`src/rtl/seg_disp_ctrl_if.sv`:
```
// Bundles the requester, converter and display signals of seg_disp_ctrl.
// The slave modport is the controller's view; master is the surrounding system.
interface seg_disp_ctrl_if;
    logic        req_a;
    logic [13:0] num_a;
    logic        err_a;
    logic        gnt_a;
    logic        req_b;
    logic [13:0] num_b;
    logic        err_b;
    logic        gnt_b;
    logic [13:0] conv_num;
    logic        conv_start;
    logic [31:0] conv_digits;
    logic        conv_done;
    logic        busy;
    logic        upd_done;
    logic        timeout;
    logic [7:0]  seg;
    logic [3:0]  an;

    modport slave (
        input  req_a, num_a, err_a, req_b, num_b, err_b, conv_digits, conv_done,
        output gnt_a, gnt_b, conv_num, conv_start, busy, upd_done, timeout, seg, an
    );

    modport master (
        output req_a, num_a, err_a, req_b, num_b, err_b, conv_digits, conv_done,
        input  gnt_a, gnt_b, conv_num, conv_start, busy, upd_done, timeout, seg, an
    );
endinterface

```
`src/rtl/seg_disp_ctrl.sv`:
```
// Round-robin front end for a shared binary-to-7-segment converter, plus a
// 4-digit multiplexed scanner that displays the most recently loaded word.
module seg_disp_ctrl #(
    parameter int unsigned REFRESH_DIV = 50000,
    parameter int unsigned TIMEOUT     = 32,
    parameter logic [31:0] ERR_PATTERN = 32'h763D507C
) (
    input  logic           clk,
    input  logic           rst_n,
    seg_disp_ctrl_if.slave bus
);
    localparam int unsigned DIV_W = $clog2(REFRESH_DIV);
    localparam int unsigned CNT_W = $clog2(TIMEOUT + 1);

    typedef enum logic [1:0] {IDLE, ISSUE, WAIT, LOAD} state_e;

    state_e             state_q, state_d;
    logic               last_b_q, last_b_d;
    logic [13:0]        num_q, num_d;
    logic [CNT_W-1:0]   cnt_q, cnt_d;
    logic [31:0]        disp_q, disp_d;
    logic               timeout_q, timeout_d;
    logic               gnt_a_q, gnt_a_d;
    logic               gnt_b_q, gnt_b_d;
    logic               conv_start_q, conv_start_d;
    logic               busy_q, busy_d;
    logic               upd_done_q, upd_done_d;
    logic               pick_a;

    logic [DIV_W-1:0]   div_q, div_d;
    logic [1:0]         idx_q, idx_d;
    logic [3:0]         an_q, an_d;
    logic [7:0]         seg_q, seg_d;

    assign bus.gnt_a      = gnt_a_q;
    assign bus.gnt_b      = gnt_b_q;
    assign bus.conv_num   = num_q;
    assign bus.conv_start = conv_start_q;
    assign bus.busy       = busy_q;
    assign bus.upd_done   = upd_done_q;
    assign bus.timeout    = timeout_q;
    assign bus.seg        = seg_q;
    assign bus.an         = an_q;

    // On a tie the requester that was not granted last wins.
    assign pick_a = bus.req_a && (!bus.req_b || last_b_q);

    always_comb begin
        state_d    = state_q;
        last_b_d   = last_b_q;
        num_d      = num_q;
        cnt_d      = cnt_q;
        disp_d     = disp_q;
        timeout_d  = timeout_q;
        gnt_a_d    = 1'b0;
        gnt_b_d    = 1'b0;
        upd_done_d = 1'b0;

        // The display word is written on the edge entering LOAD, so seg sees it one cycle after LOAD.
        case (state_q)
            IDLE: begin
                if (bus.req_a || bus.req_b) begin
                    gnt_a_d  = pick_a;
                    gnt_b_d  = !pick_a;
                    last_b_d = !pick_a;
                    num_d    = pick_a ? bus.num_a : bus.num_b;
                    if (pick_a ? bus.err_a : bus.err_b) begin
                        disp_d     = ERR_PATTERN;
                        upd_done_d = 1'b1;
                        state_d    = LOAD;
                    end else begin
                        state_d = ISSUE;
                    end
                end
            end
            ISSUE: begin
                cnt_d   = '0;
                state_d = WAIT;
            end
            WAIT: begin
                if (bus.conv_done) begin
                    disp_d     = bus.conv_digits;
                    timeout_d  = 1'b0;
                    upd_done_d = 1'b1;
                    state_d    = LOAD;
                end else if (cnt_q == CNT_W'(TIMEOUT)) begin
                    disp_d     = ERR_PATTERN;
                    timeout_d  = 1'b1;
                    upd_done_d = 1'b1;
                    state_d    = LOAD;
                end else begin
                    cnt_d = cnt_q + CNT_W'(1);
                end
            end
            LOAD:    state_d = IDLE;
            default: state_d = IDLE;
        endcase

        conv_start_d = (state_d == ISSUE);
        busy_d       = (state_d != IDLE);
    end

    always_ff @(posedge clk or negedge rst_n) begin
        if (!rst_n) begin
            state_q      <= IDLE;
            last_b_q     <= 1'b1;
            num_q        <= '0;
            cnt_q        <= '0;
            disp_q       <= '0;
            timeout_q    <= 1'b0;
            gnt_a_q      <= 1'b0;
            gnt_b_q      <= 1'b0;
            conv_start_q <= 1'b0;
            busy_q       <= 1'b0;
            upd_done_q   <= 1'b0;
        end else begin
            state_q      <= state_d;
            last_b_q     <= last_b_d;
            num_q        <= num_d;
            cnt_q        <= cnt_d;
            disp_q       <= disp_d;
            timeout_q    <= timeout_d;
            gnt_a_q      <= gnt_a_d;
            gnt_b_q      <= gnt_b_d;
            conv_start_q <= conv_start_d;
            busy_q       <= busy_d;
            upd_done_q   <= upd_done_d;
        end
    end

    always_comb begin
        div_d = div_q + DIV_W'(1);
        idx_d = idx_q;
        if (div_q == DIV_W'(REFRESH_DIV - 1)) begin
            div_d = '0;
            idx_d = idx_q + 2'd1;
        end
        an_d  = ~(4'b0001 << idx_d);
        seg_d = disp_q[{idx_d, 3'b000} +: 8];
    end

    always_ff @(posedge clk or negedge rst_n) begin
        if (!rst_n) begin
            div_q <= '0;
            idx_q <= 2'd0;
            an_q  <= 4'b1110;
            seg_q <= 8'h00;
        end else begin
            div_q <= div_d;
            idx_q <= idx_d;
            an_q  <= an_d;
            seg_q <= seg_d;
        end
    end
endmodule

```
`src/flat_wrapper.sv`:
```
// flat-port wrapper written by rule: the top's interface ports become plain ports
module seg_disp_ctrl_flat 
#(
    parameter int unsigned REFRESH_DIV = 50000,
    parameter int unsigned TIMEOUT     = 32,
    parameter logic [31:0] ERR_PATTERN = 32'h763D507C
)
  (clk, rst_n, bus_req_a, bus_num_a, bus_err_a, bus_req_b, bus_num_b, bus_err_b, bus_conv_digits, bus_conv_done, bus_gnt_a, bus_gnt_b, bus_conv_num, bus_conv_start, bus_busy, bus_upd_done, bus_timeout, bus_seg, bus_an);
  seg_disp_ctrl_if bus_i ();
  input  logic clk;
  input  logic rst_n;
  input wire logic [$bits(bus_i.req_a)-1:0] bus_req_a;
  input wire logic [$bits(bus_i.num_a)-1:0] bus_num_a;
  input wire logic [$bits(bus_i.err_a)-1:0] bus_err_a;
  input wire logic [$bits(bus_i.req_b)-1:0] bus_req_b;
  input wire logic [$bits(bus_i.num_b)-1:0] bus_num_b;
  input wire logic [$bits(bus_i.err_b)-1:0] bus_err_b;
  input wire logic [$bits(bus_i.conv_digits)-1:0] bus_conv_digits;
  input wire logic [$bits(bus_i.conv_done)-1:0] bus_conv_done;
  output wire logic [$bits(bus_i.gnt_a)-1:0] bus_gnt_a;
  output wire logic [$bits(bus_i.gnt_b)-1:0] bus_gnt_b;
  output wire logic [$bits(bus_i.conv_num)-1:0] bus_conv_num;
  output wire logic [$bits(bus_i.conv_start)-1:0] bus_conv_start;
  output wire logic [$bits(bus_i.busy)-1:0] bus_busy;
  output wire logic [$bits(bus_i.upd_done)-1:0] bus_upd_done;
  output wire logic [$bits(bus_i.timeout)-1:0] bus_timeout;
  output wire logic [$bits(bus_i.seg)-1:0] bus_seg;
  output wire logic [$bits(bus_i.an)-1:0] bus_an;
  assign bus_i.req_a = bus_req_a;
  assign bus_i.num_a = bus_num_a;
  assign bus_i.err_a = bus_err_a;
  assign bus_i.req_b = bus_req_b;
  assign bus_i.num_b = bus_num_b;
  assign bus_i.err_b = bus_err_b;
  assign bus_i.conv_digits = bus_conv_digits;
  assign bus_i.conv_done = bus_conv_done;
  assign bus_gnt_a = bus_i.gnt_a;
  assign bus_gnt_b = bus_i.gnt_b;
  assign bus_conv_num = bus_i.conv_num;
  assign bus_conv_start = bus_i.conv_start;
  assign bus_busy = bus_i.busy;
  assign bus_upd_done = bus_i.upd_done;
  assign bus_timeout = bus_i.timeout;
  assign bus_seg = bus_i.seg;
  assign bus_an = bus_i.an;
  seg_disp_ctrl #(.REFRESH_DIV(REFRESH_DIV), .TIMEOUT(TIMEOUT), .ERR_PATTERN(ERR_PATTERN)) u_core (.clk(clk), .rst_n(rst_n), .bus(bus_i));
endmodule
```
`config.mk`:
```
export PLATFORM = ihp-sg13g2
export DESIGN_NAME = seg_disp_ctrl_flat
export DESIGN_NICKNAME = d
export VERILOG_FILES = /design/src/rtl/seg_disp_ctrl_if.sv /design/src/rtl/seg_disp_ctrl.sv /design/src/flat_wrapper.sv
export SDC_FILE = /design/constraint.sdc
export NUM_CORES = 1
export LEC_CHECK = 0
export BUFFER_PORTS_ARGS = -buffer_cell sg13g2_buf_2
export CAP_MARGIN = 20
export CORE_MARGIN = 20
export CORE_UTILIZATION = 50
export CTS_BUF_LIST = sg13g2_buf_4 sg13g2_buf_8
export DETAILED_ROUTE_END_ITERATION = 8
export HOLD_SLACK_MARGIN = 0.02
export PLACE_DENSITY = 0.77
export SYNTH_ARGS = -nofsm -noshare
export SYNTH_HDL_FRONTEND = slang
export SYNTH_SLANG_ARGS = --single-unit
```
`constraint.sdc`:
```
create_clock -name clk -period 1.4 [get_ports clk]
set_clock_uncertainty 0.15 [all_clocks]
set_input_delay 0.14 -clock clk [delete_from_list [all_inputs] [get_ports clk]]
set_output_delay 0.14 -clock clk [all_outputs]
set_load 0.02 [all_outputs]
```
---- After elaboration in Yosys (flattened, before gate mapping) ----
Cells that the tools add are included.
Widths: inputs -> output; s select.
word-level totals
  output and inout port bits .............. 32
  flip-flop bits (word level) ............. 91
  word-level logic and storage cells ...... 74
cells by class
  eq/ne operators ......................... 11
  bitwise operators ....................... 1
  reductions and logical operators ........ 14
  shift-type cells ........................ 2
  $add $sub $neg .......................... 3
  mux-type cells .......................... 28
operators by type and width
  cell                   number
  $mux 32                4
  $pmux 32 s2            1
  $shiftx 32x6->8        1
  $add 16x1->16 const B  1
  $eq 16x16->1 const B   1
  $mux 16                1
  $mux 14                1
  $mux 6                 2
  $pmux 6 s2             1
  $mux 1                 11
  $mux 2                 5
  $pmux 2 s4             1
  $reduce_bool 2->1      4
  $add 6x1->6 const B    1
  $eq 6x6->1 const B     1
  $eq 2x1->1 const B     2
  $eq 2x2->1 const B     2
  $ne 2x1->1 const B     2
  $ne 2x2->1 const B     2
  $not 4->4              1
  $reduce_and 2->1       2
  $reduce_and 4->1       1
  $shl 1x2->4 const A    1
  $ne 3x2->1 const B     1
  other kinds (7)        9

---- Logic depth before layout (Yosys ltp) ----
Gate-level depths: netlist of the first run.
  depth in word-level cells ............... 8
  gate-level depth with buffers ........... 8
  mapped depth without buffers ............ 5

---- Worst setup path after synthesis of the first run ----
No wires, ideal clock.
  path kind ............................... flip-flop to flip-flop
  from .................................... register u_core.div_q[0]
  to ...................................... register u_core.seg_q[5] (netlist: u_core.bus.seg[5])
  arrival ................................. 1087 ps
  clock period less this slack ............ 1357 ps
  stages on the path, launching flop included .. 9
  setup slack ............................. 43 ps
  library setup time ...................... 120 ps
  buffers on the path ..................... 3
  cells stage by stage .................... dfrbpq_1 and4_1 buf_8 and4_1 buf_8 nand2_2 buf_8 a21oi_2 and4_1
on the way
  longest elaborated chain between the ends .. 3
RTL lines
  what                    RTL line              RTL
  start, declared         seg_disp_ctrl.sv:30   logic [DIV_W-1:0] div_q, div_d;
  start signal, assigned  seg_disp_ctrl.sv:149  div_q <= div_d;
  $eq 16x16->1            seg_disp_ctrl.sv:134  if (div_q == DIV_W'(REFRESH_DIV - 1)) begin
  $mux 2                  seg_disp_ctrl.sv:134
  $shiftx 32x6->8         seg_disp_ctrl.sv:139  seg_d = disp_q[{idx_d, 3'b000} +: 8];
  via u_core.seg_d[5]     seg_disp_ctrl.sv:33   logic [7:0] seg_q, seg_d;
  end signal, assigned    seg_disp_ctrl.sv:152  seg_q <= seg_d;
  end, declared           seg_disp_ctrl.sv:33
The timed path passes the listed nets, and every way through them passes these cells.
A chain may end at the register's enable or synchronous reset.

---- Worst setup path after layout of the first run ----
  from .................................... register u_core.cnt_q[1]
  to ...................................... register u_core.disp_q[2]
on the way
  longest elaborated chain between the ends .. 3
RTL lines
  what                        RTL line              RTL
  start, declared             seg_disp_ctrl.sv:20   logic [CNT_W-1:0] cnt_q, cnt_d;
  start signal, assigned      seg_disp_ctrl.sv:120  cnt_q <= cnt_d;
  $eq 6x6->1                  seg_disp_ctrl.sv:86   end else if (cnt_q == CNT_W'(TIMEOUT)) begin
  $ne 3x2->1 (no line)        n/a
  $reduce_and 4->1 (no line)  n/a
  end signal, assigned        seg_disp_ctrl.sv:121  disp_q <= disp_d;
  end, declared               seg_disp_ctrl.sv:21   logic [31:0] disp_q, disp_d;
Every way passes these cells.

==> results.md, run 1 <==
- Fmax: roughly 700 MHz
- FF-to-FF path depth: 8
- Worst ir drop on vdd: approximately 9.4 mV
- CP Class: flip-flop to flip-flop
- First-pass GRT wire length: 28800 µm
- FF-to-FF Start: u_core.cnt_q[1]
- Rel. slew slack: ~91%
- Status: complete, but fails checks
- Max-fanout violation count: 1
- TritonCTS Sinks: 91
- NetSw: approximately 2.3 mW
- Worst-path fanout max: 8
- Mux cell area share after synthesis: under 10%
- Largest net degree at the start of global routing: 17
- Die ar.: roughly 0.029 mm²
- Part of the power in registers: between 50% and 60%
- MaxCap Viol Count: 0
- PortBufs: a little under 100
- Io pins: a little under 100
- Final non-filler cell area: 0.0115 mm²
- Final setup margin: -10.2 ps
- Post-synth net total: 532
- Failing checks: max-fanout violations, negative setup slack
- Simple-gate share of the synthesized area: 21.5%
- Flops & latches, synth: 91
- CP required: approximately 1500 ps
- Total chip power: about 9.2 mW
- Final worst-path cycle share: 101%
- Hold/Removal Path Class: input port to flip-flop
- Placer Congestion: 0.508
- Hold path depth: 5
- Worst EP arrival: 1460 ps
- Clock power frac: 16.6%
- Sequential cell area: ~0.0045 mm²
- Vias: 4416
- CTS tree: built
- Post-route DRC: 0
- Area of the multi-input gates: 0.00350 mm²
- CP startpoint: u_core.cnt_q[1]
- Clock Tree Buf Depth: 2
- Post-Syn Instances: 465
- Avg Inst Size Synth: about 19 µm²
- Reg2Reg Setup Slack: -10 ps
- Nets: between 700 and 800
- Startpoint Class: flip-flop
- Internal power: 6.95 mW
- DIE WIDTH: between 150 and 200 µm
- GRT overflow: 0
- Final Hold Viols: 0
- Compound-cell area share of the yosys netlist: 10.1%
- Synthesized area: ~0.0086 mm²
- Dpl hpwl: ~13000 µm
- Fill cells: ~730
- CP Capture Type: flip-flop
- Die extent in y: around 170 µm
- Main combinational cell family by area after synthesis: simple AND/OR/NAND/NOR gates
- Hold EP: u_core.state_q[1]
- Pre-CTS setup slack: -127 ps
- Distinct cell type count after synthesis: 36
- Seq/Total Area, Yosys: just over 50%
- Tapcell Cnt: 0
- LEAKAGE: 437 nW
- Switch share: ~25%
- CTS clk-pin slew, worst paths: approximately 40 ps
- Starting DRT DRC Count: around 340
- Via density per instance: between 6 and 7
- Synth top area share: 51.6%
- Comb pwr share: about 30%
- Min-delay src: bus_err_b
- Placeable core area: 0.0168 mm²
- Slew Limit Fails: 0
- H-tree Lvls: 4
- Overall Global Routing Usage: under 10%
- DRT antenna net count: 0
- Antenna violations before repair: 0
- Placement Cell Area: 0.00964 mm²
- Xor-xnor portion of the synthesized cell area: between 2 and 3%
- Synth top area cells: dfrbpq_1 52%, mux2_1 5.0%, buf_8 4.1%, a21oi_1 3.9%, nor2_1 3.0%
- N_diodes: 0
- Final hold slack: approximately 100 ps
- Minimum clock period: around 1400 ps
- Clk Tree Root Cell: buf_4
- Slew @ Worst Pin: 238 ps
- Yosys warning total: 1
- Vias in the first global route: about 4200
- Clk Latency, worst-skew pair: around 330 ps
- RSZ-0062 raised after global routing: yes
- Share of cells above drive strength 1: 26.9%
- # setup viols final: 3
- Initial Util: 51.3%
- Drt first pass iters: 5
- CTS Buf Count: 17
- P&R area growth vs syn: 33.2%
- Final wirelength: between 20000 and 25000 µm
- Area leader, netlist: dfrbpq_1
- Worst R2R End: u_core.disp_q[2]
- Wire per inst: ~28 µm
- Cell row count: 34
- Power Dens Cells: about 800 mW/mm²
[layer usage]
| layer | vias up | global-route usage, % | wire length [µm] |
|---|---|---|---|
| Metal5 | - | 0 | 0 |
| Metal4 | 0 | 0.488 | 2000 |
| Metal3 | 246 | 11.1 | 7000 |
| Metal2 | 2007 | 25.3 | 11200 |
| Metal1 | 2163 | - | - |
[Yosys cell counts, drive strengths merged]
cell type and number:
dfrbpq 91, nor4 19, and2 8, o21ai 19, nand4 6, or2 9, nand2 25, a221oi 1
a21o 18, a21oi 41, and4 11, buf 37, a22oi 6, nand3b 3, nor2b 23, xor2 6
inv 28, nand2b 4, or3 3, nor2 38, nor3 9, xnor2 10, nand3 15, or4 10
mux2 25
[cells by family after synthesis]
| kind of cell | Yosys count |
|---|---|
| XOR/XNOR | 16 |
| AND/OR/NAND/NOR | 183 |
| flip-flops | 91 |
| buffers and inverters | 65 |
| multiplexers | 25 |
| AO/OA/AOI/OAI | 85 |
[timing repair]
action | in CTS | in global routing
setup endpoints to repair | 12 | 50
pin swaps | 5 | 15
endpoints found under the hold margin | 55 | 0
hold buffers | 66 | 0
gates cloned | 0 | 0
setup buffers | 4 | 11
resized for setup | 7 | 38
[critical path: stages, from the launching register on]
cell and delay [ps]:
dfrbpq_1 180, nor4_2 180, a21oi_2 100, a221oi_1 190, buf_4 170, buf_16 90
buf_8 80, nor2_1 40, a21oi_1 90
[state kept, by name, indices dropped and copies added (netlist names)]
name	cells
u_core.state_q	2
u_core.cnt_q	6
u_core.bus.gnt_b	1
u_core.bus.timeout	1
u_core.bus.busy	1
u_core.bus.upd_done	1
u_core.idx_q	2
u_core.bus.an	4
u_core.div_q	16
u_core.bus.conv_start	1
u_core.disp_q	32
u_core.bus.seg	8
u_core.bus.gnt_a	1
u_core.last_b_q	1
u_core.bus.conv_num	14
[worst max-delay path by stage]
stage | to | slack, ps | depth (start not counted)
after floorplan | u_core.bus.seg[5] | 40 | 8
final | u_core.disp_q[2] | -10 | 8
after CTS | u_core.disp_q[15] | 2 | 8
after global placement | u_core.disp_q[18] | 40 | 7
after detailed placement | u_core.disp_q[15] | -130 | 8
after global routing | u_core.disp_q[16] | -80 | 8
[cells in the final DEF (no fill, tap or decap), types with 7 or more instances in the layout]
cell type,Yosys,layout
buf_2,8,113
dfrbpq_1,91,88
dlygate4sd3_1,0,66
buf_1,7,63
a21oi_1,37,34
inv_1,28,33
nor2_1,36,29
mux2_1,24,24
buf_8,15,24
nand2_1,23,23
o21ai_1,19,19
nor2b_1,22,18
a21o_1,18,18
nand3_1,15,15
nor4_2,10,12
and4_1,11,10
xnor2_1,10,10
or4_1,10,10
nor2_2,2,9
nor3_1,9,9
or2_1,9,9
a21oi_2,4,7
nor4_1,9,7
buf_4,6,7
[power groups by stage]
| stage | Combinational, mW | Clock, mW | Sequential [mW] |
|---|---|---|---|
| floorplan | 1.29 | 0 | 5.08 |
| global placement | 2.09 | 0 | 4.96 |
| finish | 2.73 | 1.53 | 4.98 |
| CTS | 2.39 | 1.54 | 4.94 |
| detailed placement | 2.17 | 0 | 4.97 |
| global route | 2.91 | 1.63 | 5.04 |
[stage by stage]
stage	utilization [%]	setup TNS (ps)	std cells
after floorplan	-	0	465
after global placement	57.2	0	605
after detailed placement	57.2	-886	606
after CTS	66.5	0	698
after global routing	68.3	-1670	709
final	68.3	-25.2	709
[final cells by class]
class,instances,area share (%)
Inverter,28,1.32
Multi-Input combinational cell,309,30.4
Sequential cell,91,38.8
Clock inverter,5,0.236
Timing Repair Buffer,259,25.8
Clock buffer,17,3.40
(Power assumes the default switching activity.)
==> inputs of run 2 (changes only) <==
Settings changed: CORE_UTILIZATION 50 to 40, MAX_ROUTING_LAYER set to Metal4, PLACE_DENSITY 0.77 to 0.64.
==> run 2 against run 1 <==
Global-route usage rose by 0.94 points. Highest routed layer unchanged. Count of clock-buffer cells in the layout unchanged. Core utilization down 15 points. Sequential power barely moved. The run ends with max-fanout violations unresolved. Cell count down 2.5%. First-iteration DRC count fell by 44%. Clock power about the same. Critical endpoint is now u_core.bus.seg[1]. Worst setup slack gained 11 ps.
==> results.md, run 2 (synthesis gave the netlist of run 1 again) <==
- Status: complete, but fails checks
- Failing checks: max-fanout violations
- Final non-filler cell area: about 0.011 mm²
- Share of cells above drive strength 1: about a quarter
- Power Dens Cells: 794 mW/mm²
- Antenna violations before repair: 0
- Worst R2R End: u_core.bus.seg[1]
- P&R area growth vs syn: 28.9%
- Largest net degree at the start of global routing: 17
- Cell row count: 38
- Worst-path fanout max: 8
- Part of the power in registers: between 50% and 60%
- LEAKAGE: ~690 nW
- Comb pwr share: a little over a quarter
- Placement Cell Area: around 0.0096 mm²
- Tapcell Cnt: 0
- MaxCap Viol Count: 0
- CTS Buf Count: 17
- Clock power frac: 17.4%
- Final wirelength: 18100 µm
- Commonest non-fill, non-tap cell in the layout: buf_2
- Vias in the first global route: 4265
- Rel. slew slack: 90.2%
- Placer Congestion: approximately 0.65
- Most frequent cells in the layout: 108 x buf_2, 87 x dfrbpq_1, 70 x buf_1, 45 x dlygate4sd3_1, 36 x nor2_1
- N_diodes: 0
- Wire per inst: between 20 and 30 µm
- DIE WIDTH: roughly 190 µm
- Max reg flops: 32
- Worst ir drop on vdd: 13.2 mV
- Die extent in y: around 190 µm
- Nets: roughly 760
- Layout Cells excl Fill: 691
- First-pass GRT wire length: ~28000 µm
- Starting DRT DRC Count: around 190
- Vias: 4070
- NetSw: 2.07 mW
- CTS clk-pin slew, worst paths: 30 ps
- Internal power: approximately 6.8 mW
- Drt first pass iters: 4
- Final Hold Viols: 0
- Overall Global Routing Usage: under 10%
- Hold path depth: 3
- Sequential cell area: 0.00447 mm²
- Max-fanout violation count: 1
- Startpoint Class: flip-flop
- Clk Tree Root Cell: buf_8
- CP Class: flip-flop to flip-flop
- CP required: between 1000 and 1500 ps
- Final core occ: 52.9%
- DRT antenna net count: 0
- Worst EP arrival: ~1400 ps
- Placeable core area: around 0.021 mm²
- Placed Cells: slightly above 600
- Fill cells: ~1200
- Via density per instance: a little under 6
- Final worst-path cycle share: about 100%
- Minimum clock period: 1400 ps
- Initial Util: roughly 40%
- CTS tree: built
- Dpl hpwl: 13400 µm
- Hold EP: u_core.bus.conv_num[5]
- Hold/Removal Path Class: input port to flip-flop
- Clock Tree Buf Depth: 2
- Total chip power: about 9 mW
- Io pins: 99
- FF-to-FF Start: u_core.div_q[10]
- RSZ-0062 raised after global routing: yes
- Area of the multi-input gates: between 0.003 and 0.004 mm²
- Post-route DRC: 0
- # setup viols final: 0
- H-tree Lvls: 4
- TritonCTS Sinks: 91
- Slew Limit Fails: 0
- Final hold slack: about 42 ps
- PortBufs: 98
- Reg2Reg Setup Slack: approximately 0.35 ps
- Switch share: roughly a quarter
- CP Capture Type: flip-flop
- FF-to-FF path depth: 7
- Fmax: roughly 700 MHz
- Die ar.: between 0.03 and 0.04 mm²
- Min-delay src: bus_num_a[5]
- Most flops, register: u_core.disp_q
- Slew @ Worst Pin: ~250 ps
- GRT overflow: 0
- Clk Latency, worst-skew pair: 230 ps
==> run 2: changes by cell type in the layout (fill, tap and decap cells not counted), sizes merged <==
cell | previous run | this run
buf | 210 | 213
dlygate4sd3 | 66 | 45
==> run 2: worst max-delay path: stages (launching register included) <==
cell and delay (ps):
dfrbpq_2 190, nor4_2 190, and4_1 240, buf_1 100, nand2_2 60, buf_4 110, or4_1 160, and4_1 80
==> run 2: layer usage <==
metal	wire length [µm]	GRT usage [%]	vias to the layer above
Metal1	-	-	2127
Metal2	10400	19.0	1817
Metal3	7040	10.0	126
Metal4	625	0.0520	0
Metal5	0	-	-
==> run 2: layout make-up <==
| type | instances | share of cell area [%] |
|---|---|---|
| timing repair buffer | 241 | 23.0 |
| sequential | 91 | 40.1 |
| multi-input combinational | 309 | 31.6 |
| clock buffer | 17 | 3.60 |
| inverter | 28 | 1.37 |
| clock inverter | 5 | 0.244 |
==> run 2: how the worst max path moves through the flow <==
stage / startpoint / cells after the start / endpoint / slack, ps
final: u_core.div_q[10] / 7 / u_core.bus.seg[1] / 0.4
after global routing: u_core.div_q[10] / 7 / u_core.bus.seg[1] / -70
after CTS: u_core.div_q[5] / 7 / u_core.bus.seg[3] / 3
after detailed placement: u_core.div_q[10] / 7 / u_core.bus.seg[2] / -40
after global placement: u_core.div_q[10] / 7 / u_core.bus.seg[2] / 3
after floorplan: u_core.div_q[0] / 8 / u_core.bus.seg[5] / 40
==> run 2: through the flow <==
| step | setup TNS (ps) | setup slack, ps |
|---|---|---|
| 6_report | 0 | 0.352 |
| 5_1_grt | -1050 | -67.3 |
| 4_1_cts | 0 | 2.95 |
| 3_5_place_dp | -76.0 | -41.0 |
| 3_3_place_gp | 0 | 3.05 |
| 2_1_floorplan | 0 | 42.9 |
==> run 2: power groups by stage <==
stage	Clock (mW)	Sequential, mW	Combinational, mW
after floorplan	0	5.08	1.29
after global placement	0	4.97	2.06
after detailed placement	0	4.98	2.11
after CTS	1.57	4.96	2.20
after global routing	1.67	5.04	2.58
final	1.54	4.96	2.34
==> run 2: timing repair <==
item | in CTS | in global routing
hold buffers | 45 | 0
endpoints found under the hold margin | 39 | 0
endpoints found under the setup margin | 18 | 46
setup buffers | 4 | 6
resized for setup | 4 | 33
pin swaps | 7 | 8
==> inputs of run 3 (changes only) <==
Settings changed: CORE_MARGIN 20 to 35.
==> run 3 against run 2 <==
The flow still finishes with violations (max-fanout violations). Core utilization fell by 0.078 points. Wire length rose by 9.0%. Clock power barely moved. Cell count rose by 1.7%. Sequential cell count did not move. Hold slack got worse by 0.62 ps. Power rose by 0.56%. Sequential power barely moved. Critical path depth fell by 1. Global-route usage fell by 2.1 points. Critical endpoint is now u_core.bus.conv_num[12]. Largest cell class unchanged.
==> results.md, run 3 (synthesis gave the netlist of run 1 again) <==
- Dpl hpwl: approximately 15000 µm
- GRT overflow: 0
- Rel. slew slack: 90.7%
- Metal2 wire length: approximately 11000 µm
- Failing checks: max-fanout violations
- CTS tree: built
- Worst-path fanout max: 5
- Initial Util: approximately two fifths
- CTS clk-pin slew, worst paths: approximately 30 ps
- Final worst-path cycle share: slightly below 100%
- Final wirelength: 19700 µm
- Vias in the first global route: between 4000 and 5000
- TritonCTS Sinks: approximately 90
- Largest net degree at the start of global routing: 17
- Io pins: 99
- CP Capture Type: flip-flop
- Placeable core area: around 0.021 mm²
- Slowest cell on the critical path: dlygate4sd3_1
- Most common cell on crit path: nor2_2
- WL Metal3: 7830 µm
- DR WL Metal4: 404 µm
- Clk Tree Root Cell: buf_8
- Fill cells: between 1000 and 1500
- Die ar.: roughly 0.047 mm²
- Most flops, register: u_core.disp_q
- Post-route DRC: 0
- MaxCap Viol Count: 0
- Status: complete, but fails checks
- Fmax: around 730 MHz
- CP Class: flip-flop to flip-flop
- Share of cells above drive strength 1: 25.7%
- PortBufs: between 90 and 100
- Max-fanout violation count: 1
- LEAKAGE: approximately 700 nW
- DIE WIDTH: 217 µm
- DRT antenna net count: 0
- Overall Global Routing Usage: 7.57%
- Tapcell Cnt: 0
- Pre-CTS setup slack: -68.8 ps
- Power Dens Cells: 797 mW/mm²
- Crit-path cells: nor2_2, o21ai_1, nor2_2, a22oi_1, dlygate4sd3_1, nand2_1
- Max reg flops: 32
- Nets: between 700 and 800
- # setup viols final: 0
- Final setup margin: between 30 and 40 ps
- Crit-path leading delay family: buffers and inverters
- RSZ-0062 raised after global routing: yes
- H-tree Lvls: 4
- Antenna violations before repair: 0
- Placed Cells: about 600
- Clk Latency, worst-skew pair: about 230 ps
- Cell row count: 38
- Placer Congestion: approximately 0.63
- Wire per inst: 28.0 µm
- Startpoint Class: flip-flop
- Clock Tree Buf Depth: 2
- CP required: between 1000 and 1500 ps
- First-pass GRT wire length: roughly 30000 µm
- Starting DRT DRC Count: 181
- P&R area growth vs syn: 29.1%
- Worst EP arrival: roughly 1300 ps
- Hold/Removal Path Class: input port to flip-flop
- Commonest non-fill, non-tap cell in the layout: buf_2
- Worst Path Buf+Inv: 1
- CTS Buf Count: 17
- Minimum clock period: 1370 ps
- Slew Limit Fails: 0
- Die extent in y: 217 µm
- Drt first pass iters: 4
- Worst ir drop on vdd: around 8.4 mV
- Via density per instance: 5.91
- N_diodes: 0
- Layout Cells excl Fill: between 700 and 800
- Most frequent cells in the layout: 118 x buf_2, 87 x dfrbpq_1, 75 x buf_1, 47 x dlygate4sd3_1, 37 x a21oi_1
- Vias: 4155
- Final TNS setup: 0 ps
- Slew @ Worst Pin: 232 ps
- Final Hold Viols: 0
- Critical Path Max Stage Delay: a little over 400 ps
## run 3: report_power, final
group / internal (mW) / total (mW) / switching, mW
combinational: 1.22 / 2.38 / 1.17
sequential: 4.64 / 4.96 / 0.313
clock: 0.894 / 1.55 / 0.653
## run 3: path summary, 6_finish.rpt
kind | depth (start not counted) | from | slack [ps] | to
worst max register to register | 6 | u_core.state_q[1] | 30 | u_core.bus.conv_num[12]
min in group asynchronous | 2 | rst_n | 130 | u_core.disp_q[10]
max in group asynchronous | 3 | rst_n | 640 | u_core.bus.conv_num[7]
worst min-delay path | 3 | bus_num_b[6] | 40 | u_core.bus.conv_num[6]
worst min register to register | 2 | u_core.bus.conv_num[7] | 130 | u_core.bus.conv_num[7]
worst max-delay path | 6 | u_core.state_q[1] | 30 | u_core.bus.conv_num[12]
## run 3: repair_timing
action / CTS / global route
pin swaps: 4 / 16
endpoints found under the hold margin: 39 / 2
endpoints found under the setup margin: 30 / 55
gates resized for setup: 4 / 23
setup buffers: 13 / 7
hold buffers: 45 / 2
## run 3: tightest hold or removal path: stages
cell	delay [ps]
buf_2	50
mux2_1	90
mux2_1	90
## run 3: per-stage QoR
stage	hold slack, ps	cell area [µm²]	utilization (%)	total power, mW
detailed placement	125	9680	45.9	7.12
floorplan	87.0	8640	-	6.37
global route	21.3	11200	52.9	9.32
global placement	122	9680	45.9	7.06
finish	41.6	11200	52.9	8.89
CTS	22.3	11000	52.0	8.88
## run 3: layout make-up
cell class                 count  area [µm²]  share of cell area, %
timing repair buffer         253        2630                   23.6
clock inverter                 5        27.2                  0.244
multi-input combinational    309        3470                   31.1
inverter                      28         152                   1.37
sequential                    91        4470                   40.0
clock buffer                  17         401                   3.60
## run 3: per-layer routing
layer	vias up	GRT usage [%]	part of all wire [%]
Metal1	2155	-	-
Metal2	1913	14.9	58
Metal3	87	7.79	40
Metal4	0	0	2.1
Metal5	-	-	0
